===== config.mk =====
export PLATFORM = ihp-sg13g2
export DESIGN_NAME = pwm_rampa_motor
export DESIGN_NICKNAME = d
export VERILOG_FILES = /design/src/rtl/arranque_pkg.sv /design/src/rtl/pwm_contador.sv /design/src/rtl/pwm_rampa_motor.sv
export SDC_FILE = /design/constraint.sdc
export NUM_CORES = 1
export LEC_CHECK = 0
export BUFFER_PORTS_ARGS = -buffer_cell sg13g2_buf_4
export CAP_MARGIN = 20
export CORE_MARGIN = 20
export CORE_UTILIZATION = 35
export CTS_BUF_LIST = sg13g2_buf_16
export CTS_CLUSTER_SIZE = 7
export DETAILED_ROUTE_END_ITERATION = 10
export GPL_ROUTABILITY_DRIVEN = 0
export HOLD_SLACK_MARGIN = 0.1
export PLACE_DENSITY_LB_ADDON = 0.12
export SLEW_MARGIN = 0
export SYNTH_ARGS = -nofsm -noshare
export SYNTH_HDL_FRONTEND = slang
export SYNTH_SLANG_ARGS = --single-unit
export TNS_END_PERCENT = 20

===== constraint.sdc =====
create_clock -name clk -period 2 [get_ports clk]
set_clock_uncertainty 0.1 [all_clocks]
set_input_delay 0.3 -clock clk [delete_from_list [all_inputs] [get_ports clk]]
set_output_delay 0.3 -clock clk [all_outputs]
set_load 0.01 [all_outputs]

===== src/rtl/arranque_pkg.sv =====
// arranque_pkg: shared types and helpers for the partial-ramp motor start chain.
`default_nettype none

package arranque_pkg;

    typedef enum logic [1:0] {
        PARADO   = 2'd0,
        SUBIENDO = 2'd1,
        BAJANDO  = 2'd2,
        ESTABLE  = 2'd3
    } estado_pwm_t;

    localparam int PCT_30  = 30;
    localparam int PCT_50  = 50;
    localparam int PCT_100 = 100;

    // Duty in clock cycles for a percentage of the period, truncated.
    function automatic int duty_de_pct(input int period, input int pct);
        return (period * pct) / 100;
    endfunction

endpackage

`default_nettype wire


===== src/rtl/pwm_contador.sv =====
// pwm_contador: PWM period counter, end-of-period strobe and registered duty compare.
`default_nettype none

module pwm_contador #(
    parameter  int PERIOD = 100,
    localparam int W      = $clog2(PERIOD + 1)
) (
    input  logic         clk,
    input  logic         reset,
    input  logic [W-1:0] duty_i,
    output logic         fin_periodo_o,
    output logic         pwm_o
);

    localparam logic [W-1:0] CNT_MAX = W'(PERIOD - 1);

    logic [W-1:0] cnt_q, cnt_d;
    logic         pwm_q, pwm_d;

    always_comb begin
        cnt_d = (cnt_q == CNT_MAX) ? '0 : cnt_q + W'(1);
        // cnt never reaches PERIOD, so a full-period duty stays high across the wrap.
        pwm_d = (cnt_q < duty_i);
    end

    always_ff @(posedge clk or posedge reset) begin
        if (reset) begin
            cnt_q <= '0;
            pwm_q <= 1'b0;
        end else begin
            cnt_q <= cnt_d;
            pwm_q <= pwm_d;
        end
    end

    assign fin_periodo_o = (cnt_q == CNT_MAX);
    assign pwm_o         = pwm_q;

endmodule

`default_nettype wire


===== src/rtl/pwm_rampa_motor.sv =====
// pwm_rampa_motor: ramps the motor PWM duty towards the selected speed level, one step per period.
// Build option PWM_RAMPA_BAJADA_EN: ramp decreases by STEP too (otherwise decreases jump to target).
`default_nettype none

module pwm_rampa_motor
    import arranque_pkg::*;
#(
    parameter  int PERIOD = 100,
    parameter  int STEP   = 5,
    localparam int W      = $clog2(PERIOD + 1)
) (
    input  logic         clk,
    input  logic         reset,
    input  logic         sel_30,
    input  logic         sel_50,
    input  logic         sel_100,
    output logic         pwm_out,
    output logic [W-1:0] duty_actual,
    output logic         en_rampa,
    output logic         err_sel
);

    localparam logic [W-1:0] D30    = W'(duty_de_pct(PERIOD, PCT_30));
    localparam logic [W-1:0] D50    = W'(duty_de_pct(PERIOD, PCT_50));
    localparam logic [W-1:0] D100   = W'(duty_de_pct(PERIOD, PCT_100));
    localparam logic [W-1:0] C_STEP = W'(STEP);

    estado_pwm_t  estado_q, estado_d;
    logic [W-1:0] duty_q, duty_d;
    logic [W-1:0] target_q, target_d;
    logic         err_q, multi_sel;
    logic         fin_periodo;

    pwm_contador #(
        .PERIOD (PERIOD)
    ) u_contador (
        .clk           (clk),
        .reset         (reset),
        .duty_i        (duty_q),
        .fin_periodo_o (fin_periodo),
        .pwm_o         (pwm_out)
    );

    assign multi_sel = (sel_30 & sel_50) | (sel_30 & sel_100) | (sel_50 & sel_100);

    // An illegal multi-level request freezes the target at its last legal value.
    always_comb begin
        target_d = target_q;
        if (!multi_sel) begin
            if (sel_30)       target_d = D30;
            else if (sel_50)  target_d = D50;
            else if (sel_100) target_d = D100;
            else              target_d = '0;
        end
    end

    always_comb begin
        duty_d   = duty_q;
        estado_d = estado_q;
        if (fin_periodo) begin
            // Differences are compared against STEP so the sums never leave W bits.
            if (duty_q < target_d) begin
                duty_d = ((target_d - duty_q) > C_STEP) ? duty_q + C_STEP : target_d;
            end else if (duty_q > target_d) begin
`ifdef PWM_RAMPA_BAJADA_EN
                duty_d = ((duty_q - target_d) > C_STEP) ? duty_q - C_STEP : target_d;
`else
                duty_d = target_d;
`endif
            end

            if (duty_d == target_d)     estado_d = (target_d == '0) ? PARADO : ESTABLE;
            else if (duty_d < target_d) estado_d = SUBIENDO;
            else                        estado_d = BAJANDO;
        end
    end

    always_ff @(posedge clk or posedge reset) begin
        if (reset) begin
            estado_q <= PARADO;
            duty_q   <= '0;
            target_q <= '0;
            err_q    <= 1'b0;
        end else begin
            estado_q <= estado_d;
            duty_q   <= duty_d;
            target_q <= target_d;
            err_q    <= multi_sel;
        end
    end

    assign duty_actual = duty_q;
    assign en_rampa    = (estado_q == SUBIENDO) || (estado_q == BAJANDO);
    assign err_sel     = err_q;

endmodule

`default_nettype wire


===== ihp-sg13g2_excerpts/config.mk =====
# From ihp-sg13g2/config.mk (excerpt)
# The design's config.mk overrides what is set with ?=.
export DONT_USE_CELLS += \
sg13g2_lgcp_1 \
sg13g2_sighold \
sg13g2_slgcp_1 \
sg13g2_dfrbp_2
export IO_PLACER_V ?= Metal2
export IO_PLACER_H ?= Metal3
export CORE_MARGIN ?= 17.5
export PLACE_DENSITY ?= 0.65
export MIN_ROUTING_LAYER    ?= Metal2
export MAX_ROUTING_LAYER    ?= Metal5

===== ihp-sg13g2_excerpts/tech.lef =====
# From ihp-sg13g2/lef/sg13g2_tech.lef (excerpt)
LAYER Metal1
  TYPE ROUTING ;
  DIRECTION HORIZONTAL ;
  PITCH 0.42 ;
  WIDTH 0.16 ;
END Metal1
LAYER Metal2
  TYPE ROUTING ;
  DIRECTION VERTICAL ;
  PITCH 0.48 ;
  WIDTH 0.20 ;
END Metal2
LAYER Metal3
  TYPE ROUTING ;
  DIRECTION HORIZONTAL ;
  PITCH 0.42 ;
  WIDTH 0.20 ;
END Metal3
LAYER Metal4
  TYPE ROUTING ;
  DIRECTION VERTICAL ;
  PITCH 0.48 ;
  WIDTH 0.20 ;
END Metal4
LAYER Metal5
  TYPE ROUTING ;
  DIRECTION HORIZONTAL ;
  PITCH 0.42 ;
  WIDTH 0.20 ;
END Metal5
# From ihp-sg13g2/lef/sg13g2_stdcell.lef (excerpt)
SITE CoreSite
  CLASS CORE ;
  SIZE 0.48 BY 3.78 ;
END CoreSite

===== ihp-sg13g2_excerpts/setRC.tcl =====
# From ihp-sg13g2/setRC.tcl (excerpt)
# kohm/um and pF/um, for estimates until the routed wires are extracted.
set_layer_rc -layer Metal2 -resistance 2.53519E-03 -capacitance 1.69121E-04
set_layer_rc -layer Metal3 -resistance 1.54329E-03 -capacitance 1.82832E-04
set_layer_rc -layer Metal4 -resistance 6.31424E-04 -capacitance 1.66454E-04
set_layer_rc -layer Metal5 -resistance 6.84051E-04 -capacitance 8.57431E-05
set_wire_rc -signal -resistance 2.07259E-03 -capacitance 1.73072E-04
set_wire_rc -clock -resistance 2.48603E-03 -capacitance 1.44812E-04

===== ihp-sg13g2_excerpts/cells.lib =====
/* Excerpt of the cell library that the flow read, with its values unchanged. It holds, for a
   selection of cell families, the type with the most total area after synthesis of run 1. It also
   covers part of the worst setup path after synthesis of run 1. Delay tables are given for some
   arcs of that path. Of an arc's conditions, only those that set its delay on the path are kept.
   Everything else is left out. */
/* ihp-sg13g2/lib/sg13g2_stdcell_typ_1p20V_25C.lib */
library (sg13g2_stdcell_typ_1p20V_25C) {
  delay_model : table_lookup;
  capacitive_load_unit (1,pf);
  leakage_power_unit : "1pW";
  time_unit : "1ns";
  voltage_unit : "1V";
  input_threshold_pct_fall : 50;
  input_threshold_pct_rise : 50;
  nom_temperature : 25;
  nom_voltage : 1.2;
  output_threshold_pct_fall : 50;
  output_threshold_pct_rise : 50;
  slew_lower_threshold_pct_fall : 20;
  slew_lower_threshold_pct_rise : 20;
  slew_upper_threshold_pct_fall : 80;
  slew_upper_threshold_pct_rise : 80;
  operating_conditions (sg13g2_stdcell_typ_1p20V_25C) {
    process : 1;
    temperature : 25;
    voltage : 1.2;
  }
  lu_table_template (TIMING_DELAY_7x7ds1) {
    variable_1 : input_net_transition;
    variable_2 : total_output_net_capacitance;
  }
  cell (sg13g2_dfrbpq_1) {
    area : 48.9888;
    cell_leakage_power : 510.516;
    pin (Q) {
      direction : "output";
      function : "IQ";
    }
    pin (CLK) {
      direction : "input";
      capacitance : 0.00276968;
    }
    pin (D) {
      direction : "input";
      capacitance : 0.00141962;
    }
    pin (RESET_B) {
      direction : "input";
      capacitance : 0.00508666;
    }
    ff (IQ,IQN) {
      clear : "RESET_B'";
      clocked_on : "CLK";
      next_state : "D";
    }
  }
  cell (sg13g2_mux2_1) {
    area : 18.144;
    pin (X) {
      direction : "output";
      function : "(!S*A0)+(S*A1)";
      timing () {
        related_pin : "S";
        timing_sense : negative_unate;
        timing_type : combinational;
        when : "(A0 * !A1)";
        cell_rise (TIMING_DELAY_7x7ds1) {
          index_1 ("0.0186, 0.0966, 0.174, 0.3294, 0.6408, 1.263, 2.5074");
          index_2 ("0.001, 0.0234, 0.039, 0.0648, 0.108, 0.18, 0.3");
          values ( \
            "0.115562, 0.184804, 0.228487, 0.300162, 0.420002, 0.619189, 0.950864", \
            "0.148863, 0.218209, 0.261906, 0.333675, 0.453421, 0.652689, 0.984593", \
            "0.169573, 0.238893, 0.282511, 0.354227, 0.473924, 0.673092, 1.00505", \
            "0.198968, 0.268352, 0.312032, 0.383808, 0.503451, 0.702602, 1.03451", \
            "0.239616, 0.309238, 0.352924, 0.424786, 0.544443, 0.743686, 1.07545", \
            "0.291374, 0.361519, 0.405289, 0.477068, 0.596893, 0.796155, 1.12786", \
            "0.354329, 0.426147, 0.46997, 0.541779, 0.661602, 0.861093, 1.19323" \
          );
        }
      }
    }
    pin (A0) {
      direction : "input";
      capacitance : 0.00278055;
    }
    pin (A1) {
      direction : "input";
      capacitance : 0.00288461;
    }
    pin (S) {
      direction : "input";
      capacitance : 0.00505031;
    }
  }
  cell (sg13g2_nand2_1) {
    area : 7.2576;
    cell_leakage_power : 81.2456;
    pin (Y) {
      direction : "output";
      function : "!(A*B)";
    }
    pin (A) {
      direction : "input";
      capacitance : 0.00288593;
    }
    pin (B) {
      direction : "input";
      capacitance : 0.00297812;
    }
  }
  cell (sg13g2_nand4_1) {
    area : 10.8864;
    pin (Y) {
      direction : "output";
      function : "!(A*B*C*D)";
      timing () {
        related_pin : "D";
        timing_sense : negative_unate;
        timing_type : combinational;
        cell_fall (TIMING_DELAY_7x7ds1) {
          index_1 ("0.0186, 0.0966, 0.174, 0.3294, 0.6408, 1.263, 2.5074");
          index_2 ("0.001, 0.0234, 0.039, 0.0648, 0.108, 0.18, 0.3");
          values ( \
            "0.0829563, 0.26089, 0.383439, 0.585524, 0.924268, 1.4886, 2.429", \
            "0.108794, 0.289985, 0.412895, 0.615797, 0.954387, 1.51909, 2.45905", \
            "0.1265, 0.313436, 0.436884, 0.639755, 0.978807, 1.54337, 2.48389", \
            "0.15249, 0.354015, 0.480567, 0.684932, 1.02435, 1.58912, 2.53059", \
            "0.187634, 0.422377, 0.557601, 0.77073, 1.11463, 1.68012, 2.62139", \
            "0.228723, 0.531543, 0.685669, 0.918641, 1.28188, 1.86062, 2.80524", \
            "0.284925, 0.693449, 0.885356, 1.15815, 1.56272, 2.18255, 3.1595" \
          );
        }
      }
    }
    pin (A) {
      direction : "input";
      capacitance : 0.00287103;
    }
    pin (B) {
      direction : "input";
      capacitance : 0.00301034;
    }
    pin (C) {
      direction : "input";
      capacitance : 0.00302907;
    }
    pin (D) {
      direction : "input";
      capacitance : 0.00299934;
    }
  }
  cell (sg13g2_nor2_1) {
    area : 7.2576;
    cell_leakage_power : 82.9235;
    pin (Y) {
      direction : "output";
      function : "!(A+B)";
    }
    pin (A) {
      direction : "input";
      capacitance : 0.00304068;
    }
    pin (B) {
      direction : "input";
      capacitance : 0.00291906;
    }
  }
  cell (sg13g2_o21ai_1) {
    area : 9.072;
    cell_leakage_power : 126.64;
    pin (Y) {
      direction : "output";
      function : "!((A1+A2)*B1)";
    }
    pin (A1) {
      direction : "input";
      capacitance : 0.00337155;
    }
    pin (A2) {
      direction : "input";
      capacitance : 0.0033406;
    }
    pin (B1) {
      direction : "input";
      capacitance : 0.00320963;
    }
  }
}

The excerpt's cells in the synthesized netlist of run 1
{ "synth_cells_by_type": {"columns": ["lib_cell", "count", "total_area_um2"], "rows": [
  ["dfrbpq_1", 25, 1224.7],
  ["o21ai_1", 38, 344.7],
  ["nand2_1", 39, 283.0],
  ["nor2_1", 26, 188.7],
  ["mux2_1", 6, 108.9],
  ["nand4_1", 3, 32.7],
  ["other types (24)", 187, 1886.5],
  ["all cells", 324, 4069.2]
]} }

Slew, load and delay along the worst setup path after synthesis of run 1
No wires, ideal clock.
{ "synth_launch": {"path_kind": "input to register", "port_arrival_ns": 0.3000} }
{ "synth_path_arcs": {"columns": ["lib_cell", "arc", "edges", "in_slew_ns", "fanout", "output_load_pF", "cell_delay_ns", "t_out_ns"], "rows": [
  ["buf_8", "A -> X", "fall -> fall", 0.0000, 10, 0.0288, 0.0639, 0.3639],
  ["or2_1", "A -> X", "fall -> fall", 0.0257, 2, 0.0061, 0.1101, 0.4740],
  ["a22oi_1", "A1 -> Y", "fall -> rise", 0.0369, 2, 0.0066, 0.0936, 0.5676],
  ["nand3_1", "C -> Y", "rise -> fall", 0.0960, 6, 0.0204, 0.2048, 0.7724],
  ["or3_1", "B -> X", "fall -> fall", 0.1899, 3, 0.0111, 0.2152, 0.9876],
  ["a221oi_1", "B2 -> Y", "fall -> rise", 0.0605, 1, 0.0031, 0.1419, 1.1295],
  ["nand4_1", "D -> Y", "rise -> fall", 0.1104, 1, 0.0031, 0.1293, 1.2587],
  ["a22oi_1", "A1 -> Y", "fall -> rise", 0.0782, 1, 0.0039, 0.0927, 1.3515],
  ["buf_4", "A -> X", "rise -> rise", 0.0802, 7, 0.0243, 0.1231, 1.4745],
  ["nand2_2", "B -> Y", "rise -> fall", 0.0434, 8, 0.0272, 0.1006, 1.5752],
  ["mux2_1", "S -> X", "fall -> rise", 0.0941, 1, 0.0032, 0.1544, 1.7296],
  ["a22oi_1", "A2 -> Y", "rise -> fall", 0.0345, 1, 0.0014, 0.0564, 1.7860]
]} }
{ "synth_capture": {"arrival_time_ns": 1.7860, "t_required_ns": 1.7562, "setup_slack_ns": -0.0298} }

==> results.json, run 1 <==
{
  "routed_via_density": 6.16,
  "synth_cell_type_count": 30,
  "grt_use_total_pct": 6.49,
  "syn_inst": 324,
  "drc": 0,
  "syn_area_per_cell_um2": 12.6,
  "p_comb_share_pct": 18.1,
  "ys.flop_type": "dfrbpq_1",
  "outcome": "finished, violations left",
  "intPower_mw": 1.16,
  "max_cap_viol_count": 0,
  "clockPowerShare_pct": 35.8,
  "fp.dieW_um": 148,
  "h-tree-depth": 2,
  "syn_area_um2": 4070,
  "fin_area_um2": 5320,
  "seq_area_frac_synth_pct": 30.1,
  "final_hold_viol_count": 0,
  "clk_path_buf_depth": 2,
  "antennaDiodeCount": 0,
  "io_buffers": 14,
  "cts_tree": "built",
  "fin_total_pwr_mw": 1.47,
  "crit_chain": "buf_16 -> buf_16 -> or2_1 -> a22oi_1 -> nand3_1 -> buf_4 -> or3_1 -> buf_1 -> mux2_1 -> nand4_1 -> a22oi_1 -> buf_2 -> buf_8 -> o21ai_1 -> o21ai_1 -> a221oi_1",
  "min_path_cells": 1,
  "seqCellArea_um2": 1230,
  "taps": 0,
  "start_kind": "input port",
  "synth_top_area_cell": "dfrbpq_1",
  "io_pins": 15,
  "grt_remaining_overflow": 0,
  "setup_viol": 8,
  "coreArea_um2": 11000,
  "hold_path.class": "flip-flop to flip-flop",
  "timing.final.max_slew_violations": 0,
  "grt_max_degree": 9,
  "clock_sinks": 25,
  "layout-drive-gt1-share_pct": 12.0,
  "layout_commonest_cell": "buf_1",
  "drv_fanout": 0,
  "switching_share_pct": 20.8,
  "ff2ff_path_depth": 14,
  "slowest_stage": "or3_1",
  "syn-num-nets": 329,
  "clk_latency_ps": 140,
  "critical_path.max_stage_delay_ps": 160,
  "fin_crit_ps": 2080,
  "ant_nets": 0,
  "p_leak_nw": 376,
  "powerDensity_nw_per_um2": 275,
  "die_height_um": 148,
  "antenna_found_initial": 0,
  "multi_input_area_um2": 2530,
  "dieArea_um2": 21900,
  "crit_type": "input port to flip-flop",
  "wire_per_inst_um": 22.8,
  "max_slew_margin_pct": 89.2,
  "synth-seq-cells": 25,
  "grt_pass1_wl_um": 16200,
  "via_count": 2660,
  "root_buffer": "buf_16",
  "fillCellCount": 712,
  "tightest_slew_ps": 272,
  "synth.top_cell.area_share_pct": 30.1,
  "preCtsSetupSlack_ps": -210,
  "start_util_pct": 37.1,
  "wirelength_um": 9830,
  "critPathArrivalTime_ps": 1980,
  "p_sw_mw": 0.305,
  "worst_slack_ps": -79.4,
  "rsz0062_at_grt": "true",
  "cts_buffers": 5,
  "power_frac_seq_pct": 46.1,
  "fmax_mhz": 481,
  "end_kind": "flip-flop",
  "critPathMaxFanout": 7,
  "synth.area.top_cells": "dfrbpq_1 (30%), o21ai_1 (8.5%), nand2_1 (7.0%)",
  "final_nets": 436,
  "dp_hpwl_um": 7820,
  "grt_pass1_vias": 2660,
  "yosysWarnings": 1,
  "dr.pass1.iters": 4,
  "fin_setup_tns_ps": -491,
  "vdd_ir_drop_max_mv": 2.71,
  "drt_iter0_drc": 103,
  "post_dp_cell_area_um2": 4850,
  "syn_to_final_growth_pct": 30.8,
  "violations": "setup timing",
  "fin_crit_sh_pct": 104,
  "worstPathRequired_ps": 1900,
  "clkTransAtPathRegs_ps": 20,
  "rows": 27,
  "final_cell_mix": "buf_1 (84), nand2_1 (39), o21ai_1 (38), nor2_1 (26), dfrbpq_1 (24)"
}
[final timing paths]
path	from	end	slack, ps
worst max-delay path	sel_50	estado_q[1]	-80
worst min-delay path	u_contador.cnt_q[0]	u_contador.cnt_q[0]	180
worst max register to register	target_q[3]	estado_q[1]	-20
worst min register to register	u_contador.cnt_q[0]	u_contador.cnt_q[0]	180
max in group asynchronous	reset	u_contador.cnt_q[6]	1080
min in group asynchronous	reset	target_q[2]	400
[Yosys cell counts, drive strengths merged (7+ instances only)]
library cell	count
nand3	12
inv	21
nand2	40
a22oi	12
dfrbpq	25
nor3	12
a221oi	12
a21oi	14
xnor2	7
nor2	26
nor4	9
and2	12
a21o	14
buf	23
or2	9
o21ai	38
nor2b	10
[worst max-delay path: cells and delay by family]
family | cells | cell delay (ps)
simple gates | 4 | 530
compound gates | 5 | 450
mux | 1 | 140
buf+inv | 6 | 560
[power by group through the flow]
stage / combinational [mW] / sequential [mW] / clock (mW)
after floorplan: 0.145 / 0.676 / 0
after global placement: 0.237 / 0.680 / 0
after detailed placement: 0.237 / 0.680 / 0
after CTS: 0.255 / 0.675 / 0.534
after global routing: 0.294 / 0.677 / 0.552
final: 0.265 / 0.676 / 0.524
[metal layers]
layer   up-vias  routed length, um  global-route usage, %  share of wire [%]
Metal1     1369                  -                      -                  -
Metal2     1229               4780                   15.5                 49
Metal3       62               4590                   10.6                 47
Metal4        0                457                  0.449                4.6
Metal5        -                  0                      0                  0
[cell families after synthesis]
family                 share of synthesized area (%)
XOR/XNOR                                        3.57
AO/OA/AOI/OAI                                   23.4
AND/OR/NAND/NOR                                 32.0
multiplexers                                    2.68
flip-flops                                      30.1
buffers and inverters                           8.20
[layout make-up]
type	instances	area share [%]
flip-flops and latches	25	23.0
inverters	21	2.18
clock inverters	3	0.307
multi-input cells	255	47.5
repair buffers	123	22.7
clock buffers	5	4.26
[sequential cells by signal, indices dropped and copies added, names as in the netlist]
register and cells:
duty_actual 7, u_contador.cnt_q 7, estado_q 2, target_q 7, u_contador.pwm_o 1, err_sel 1
[per-stage QoR]
stage,hold WS (ps),util [%],cells
floorplan,153,-,324
global placement,175,44.2,413
detailed placement,180,44.2,413
CTS,187,48.1,430
global route,205,48.5,432
finish,181,48.5,432
[timing repair]
item	in CTS	in global routing
setup buffers	9	3
endpoints found under the hold margin	0	0
resized for setup	12	3
pin swaps	19	15
setup endpoints to repair	8	8
hold buffers	0	0
cloned	0	0
No activity file was read; power rests on OpenSTA's default activity.
==> inputs of run 2 (changes only) <==
==> constraint.sdc (replaced) <==
create_clock -name clk -period 1.9 [get_ports clk]
set_clock_uncertainty 0.1 [all_clocks]
set_input_delay 0.285 -clock clk [delete_from_list [all_inputs] [get_ports clk]]
set_output_delay 0.285 -clock clk [all_outputs]
set_load 0.01 [all_outputs]
==> results.json, run 2 (same netlist as run 1, synthesis figures left out) <==
{
  "dieArea_um2": 21900,
  "final_cell_mix": "buf_1 (108), nand2_1 (39), o21ai_1 (38), nor2_1 (25)",
  "rows": 27,
  "final_util_pct": 49.8,
  "h-tree-depth": 2,
  "clkTransAtPathRegs_ps": 30,
  "fin_crit_ps": 2080,
  "fin_area_um2": 5460,
  "timing.final.max_slew_violations": 0,
  "wirelength_um": 9820,
  "via_count": 2639,
  "end_kind": "flip-flop",
  "cts_tree": "built",
  "power_frac_seq_pct": 45.7,
  "clockPowerShare_pct": 36.6,
  "hold_ws_ps": 178,
  "grt_use_total_pct": 6.37,
  "io_buffers": 14,
  "p_comb_share_pct": 17.7,
  "coreArea_um2": 11000,
  "setup_viol": 8,
  "max_slew_margin_pct": 87.0,
  "rrSetupSlack_ps": -130,
  "p_leak_nw": 374,
  "preCtsSetupSlack_ps": -272,
  "powerDensity_nw_per_um2": 284,
  "antenna_found_initial": 0,
  "start_util_pct": 37.1,
  "drv_fanout": 0,
  "rsz0062_at_grt": "true",
  "io_pins": 15,
  "start_kind": "input port",
  "critPathMaxFanout": 8,
  "switching_share_pct": 21.6,
  "layout_commonest_cell": "buf_1",
  "hold_path.class": "flip-flop to flip-flop",
  "p_sw_mw": 0.336,
  "crit_type": "input port to flip-flop",
  "fmax_mhz": 481,
  "clk_latency_ps": 140,
  "grt_pass1_vias": 2705,
  "intPower_mw": 1.22,
  "slowest_stage": "a221oi_1",
  "dp_hpwl_um": 7800,
  "syn_to_final_growth_pct": 34.3,
  "final_nets": 452,
  "worst_slack_ps": -178,
  "fin_total_pwr_mw": 1.55,
  "vdd_ir_drop_max_mv": 7.80,
  "layout.cells.non_filler": 448,
  "taps": 0,
  "fin_setup_tns_ps": -1120,
  "ant_nets": 0,
  "fp.dieW_um": 148,
  "critPathArrivalTime_ps": 1980,
  "drt_iter0_drc": 151,
  "max_cap_viol_count": 0,
  "antennaDiodeCount": 0,
  "drc": 0,
  "dp.cells": 420,
  "violations": "setup timing",
  "tightest_slew_ps": 327,
  "cts_buffers": 5,
  "grt_remaining_overflow": 0,
  "layout-drive-gt1-share_pct": 10.0,
  "wire_per_inst_um": 21.9,
  "clock_sinks": 25,
  "outcome": "finished, violations left",
  "fin_crit_sh_pct": 109,
  "post_dp_cell_area_um2": 4880,
  "die_height_um": 148,
  "clk_path_buf_depth": 2,
  "worstPathRequired_ps": 1800,
  "crit_chain": "buf_16 -> buf_8 -> a21o_1 -> a22oi_1 -> a22oi_1 -> buf_1 -> nor3_2 -> buf_2 -> o21ai_1 -> a221oi_1 -> or2_1 -> nand2_2 -> buf_8 -> o21ai_1 -> a221oi_1",
  "dr.pass1.iters": 4,
  "fillCellCount": 679,
  "root_buffer": "buf_16",
  "grt_max_degree": 9,
  "routed_via_density": 5.89,
  "grt_pass1_wl_um": 16200,
  "final_hold_viol_count": 0,
  "critical_path.max_stage_delay_ps": 180
}
[run 2: routing by layer]
metal | up-vias | track usage, % | wire [um]
Metal1 | 1404 | - | -
Metal2 | 1191 | 15.5 | 5020
Metal3 | 44 | 10.5 | 4620
Metal4 | 0 | 0.107 | 184
Metal5 | - | 0 | 0
[run 2: what timing repair did]
action,in CTS,in global routing
hold buffers,0,0
setup buffers,12,9
gates resized for setup,12,6
setup endpoints to repair,8,8
pin swaps,17,14
[run 2: final cells by class]
cell class	instances	area, um^2	share of cell area [%]
clock inverters	3	16.3	0.299
multi-input cells	255	2530	46.3
inverters	21	116	2.12
flip-flops and latches	25	1230	22.5
repair buffers	139	1350	24.7
clock buffers	5	227	4.15
[run 2: final timing paths]
check | start | endpoint | cells after the start
min in group asynchronous | reset | u_contador.cnt_q[0] | 2
max | sel_50 | estado_q[1] | 15
max reg2reg | target_q[3] | estado_q[1] | 13
min | u_contador.cnt_q[0] | u_contador.cnt_q[0] | 1
min reg2reg | u_contador.cnt_q[0] | u_contador.cnt_q[0] | 1
max in group asynchronous | reset | u_contador.cnt_q[4] | 3
[run 2: power by group through the flow]
stage	logic (mW)	clock network (mW)	registers, mW
finish	0.276	0.568	0.711
global route	0.305	0.597	0.712
CTS	0.262	0.574	0.710
detailed placement	0.241	0	0.715
global placement	0.241	0	0.715
floorplan	0.157	0	0.711
[run 2: critical path, delay by kind of cell]
family	cells	cell delay, ps
compound gates	7	820
simple gates	3	420
buf+inv	5	460
==> inputs of run 3 (changes only) <==
--- a/config.mk
+++ b/config.mk
@@ -15,6 +15,7 @@
 export GPL_ROUTABILITY_DRIVEN = 0
 export HOLD_SLACK_MARGIN = 0.1
 export PLACE_DENSITY_LB_ADDON = 0.12
+export REMOVE_ABC_BUFFERS = 1
 export SLEW_MARGIN = 0
 export SYNTH_ARGS = -nofsm -noshare
 export SYNTH_HDL_FRONTEND = slang
==> results.json, run 3 (same netlist as run 1, synthesis figures left out) <==
{
  "dp_hpwl_um": 7730,
  "vdd_ir_drop_max_mv": 3.54,
  "grt_pass1_wl_um": 16000,
  "rsz0062_at_grt": "true",
  "via_count": 2609,
  "max_slew_margin_pct": 86.3,
  "die_height_um": 148,
  "max_cap_viol_count": 0,
  "layout.cells.non_filler": 447,
  "grt_remaining_overflow": 0,
  "p_leak_nw": 377,
  "layout_commonest_cell": "buf_1",
  "coreArea_um2": 11000,
  "ff2ff_path_depth": 14,
  "worst_slack_ps": -69.0,
  "antenna_found_initial": 0,
  "clkTransAtPathRegs_ps": 20,
  "critPathMaxFanout": 8,
  "crit_type": "input port to flip-flop",
  "min_path_cells": 1,
  "hold_path.class": "flip-flop to flip-flop",
  "crit_chain": "buf_4 -> buf_1 -> or2_1 -> a22oi_1 -> nand3_1 -> buf_2 -> buf_2 -> a221oi_1 -> nand4_1 -> a22oi_1 -> buf_1 -> nand2_2 -> buf_4 -> mux2_1 -> a22oi_1",
  "timing.final.max_slew_violations": 0,
  "wl_metal3_um": 4510,
  "clk_path_buf_depth": 2,
  "crit_path_frequent_cell": "a22oi_1",
  "outcome": "finished, violations left",
  "layout-drive-gt1-share_pct": 12.1,
  "fp.dieW_um": 148,
  "taps": 0,
  "ant_nets": 0,
  "fin_crit_ps": 1970,
  "fin_crit_sh_pct": 104,
  "setup_viol": 8,
  "grt_max_degree": 9,
  "cts_tree": "built",
  "h-tree-depth": 2,
  "dr.pass1.iters": 4,
  "wire_per_inst_um": 21.6,
  "drv_fanout": 0,
  "end_kind": "flip-flop",
  "worstPathRequired_ps": 1810,
  "start_kind": "input port",
  "root_buffer": "buf_16",
  "grt_pass1_vias": 2706,
  "syn_to_final_growth_pct": 33.5,
  "critPathArrivalTime_ps": 1880,
  "io_buffers": 14,
  "critical_path.max_stage_delay_ps": 150,
  "fin_setup_tns_ps": -407,
  "dieArea_um2": 21900,
  "tightest_slew_ps": 343,
  "rows": 27,
  "routed_via_density": 5.84,
  "fmax_mhz": 508,
  "dp.cells": 424,
  "antennaDiodeCount": 0,
  "drc": 0,
  "clock_sinks": 25,
  "wirelength_um": 9640,
  "metal2_length_um": 4850,
  "final_util_pct": 49.5,
  "final_cell_mix": "buf_1 (100), nand2_1 (39), o21ai_1 (38), nor2_1 (25), dfrbpq_1 (24)",
  "final_nets": 451,
  "wl_metal4_um": 286,
  "drt_iter0_drc": 158,
  "powerDensity_nw_per_um2": 287,
  "cts_hold_buf": 0,
  "clk_latency_ps": 140,
  "slowest_stage": "nand4_1",
  "grt_use_total_pct": 6.36,
  "io_pins": 15,
  "cts_buffers": 5,
  "violations": "setup timing",
  "fillCellCount": 685,
  "final_hold_viol_count": 0,
  "start_util_pct": 37.1
}
run 3: final timing paths:
path / from / to / slack [ps]
setup / recovery: sel_30 / duty_actual[5] / -70
hold reg to reg: u_contador.cnt_q[0] / u_contador.cnt_q[0] / 180
max in group asynchronous: reset / estado_q[1] / 990
min in group asynchronous: reset / target_q[1] / 400
setup reg to reg: target_q[3] / duty_actual[0] / -10
hold / removal: u_contador.cnt_q[0] / u_contador.cnt_q[0] / 180
run 3: timing repair:
item                                    CTS  global route
endpoints found under the setup margin    8             8
pin swaps                                21            16
gates resized for setup                  11             9
setup buffers                            13             2
run 3: stage by stage:
step	hold slack (ps)	total power [mW]	worst slack, ps	area, um^2
final	175	1.56	-69.0	5430
after global routing	194	1.61	-190	5430
after CTS	180	1.55	-39.0	5370
after detailed placement	174	0.970	-263	4960
after global placement	168	0.970	-258	4960
after floorplan	153	0.846	-170	3850
run 3: where the power goes:
group	internal, mW	switching (mW)
registers	0.699	0.00994
clock network	0.388	0.175
logic	0.135	0.149
total	1.22	0.334
run 3: final cells by class:
cell class,count,area [um^2],area share (%)
Multi-Input combinational cell,255,2540,46.8
Timing Repair Buffer,138,1300,24.0
Sequential cell,25,1230,22.6
Clock buffer,5,227,4.18
Inverter,21,116,2.14
Clock inverter,3,16.3,0.301
run 3: worst max-delay path, delay by kind of cell:
family	cells	cell delay (ps)
buffers and inverters	6	550
muxes	1	120
AOI/OAI and AO/OA	4	470
and+or+nand+nor	4	440
run 3: per-layer routing:
metal   part of all wire (%)  GRT usage (%)
Metal2                    50           15.5
Metal3                    47           10.6
Metal4                   3.0              0
Metal5                     0              0
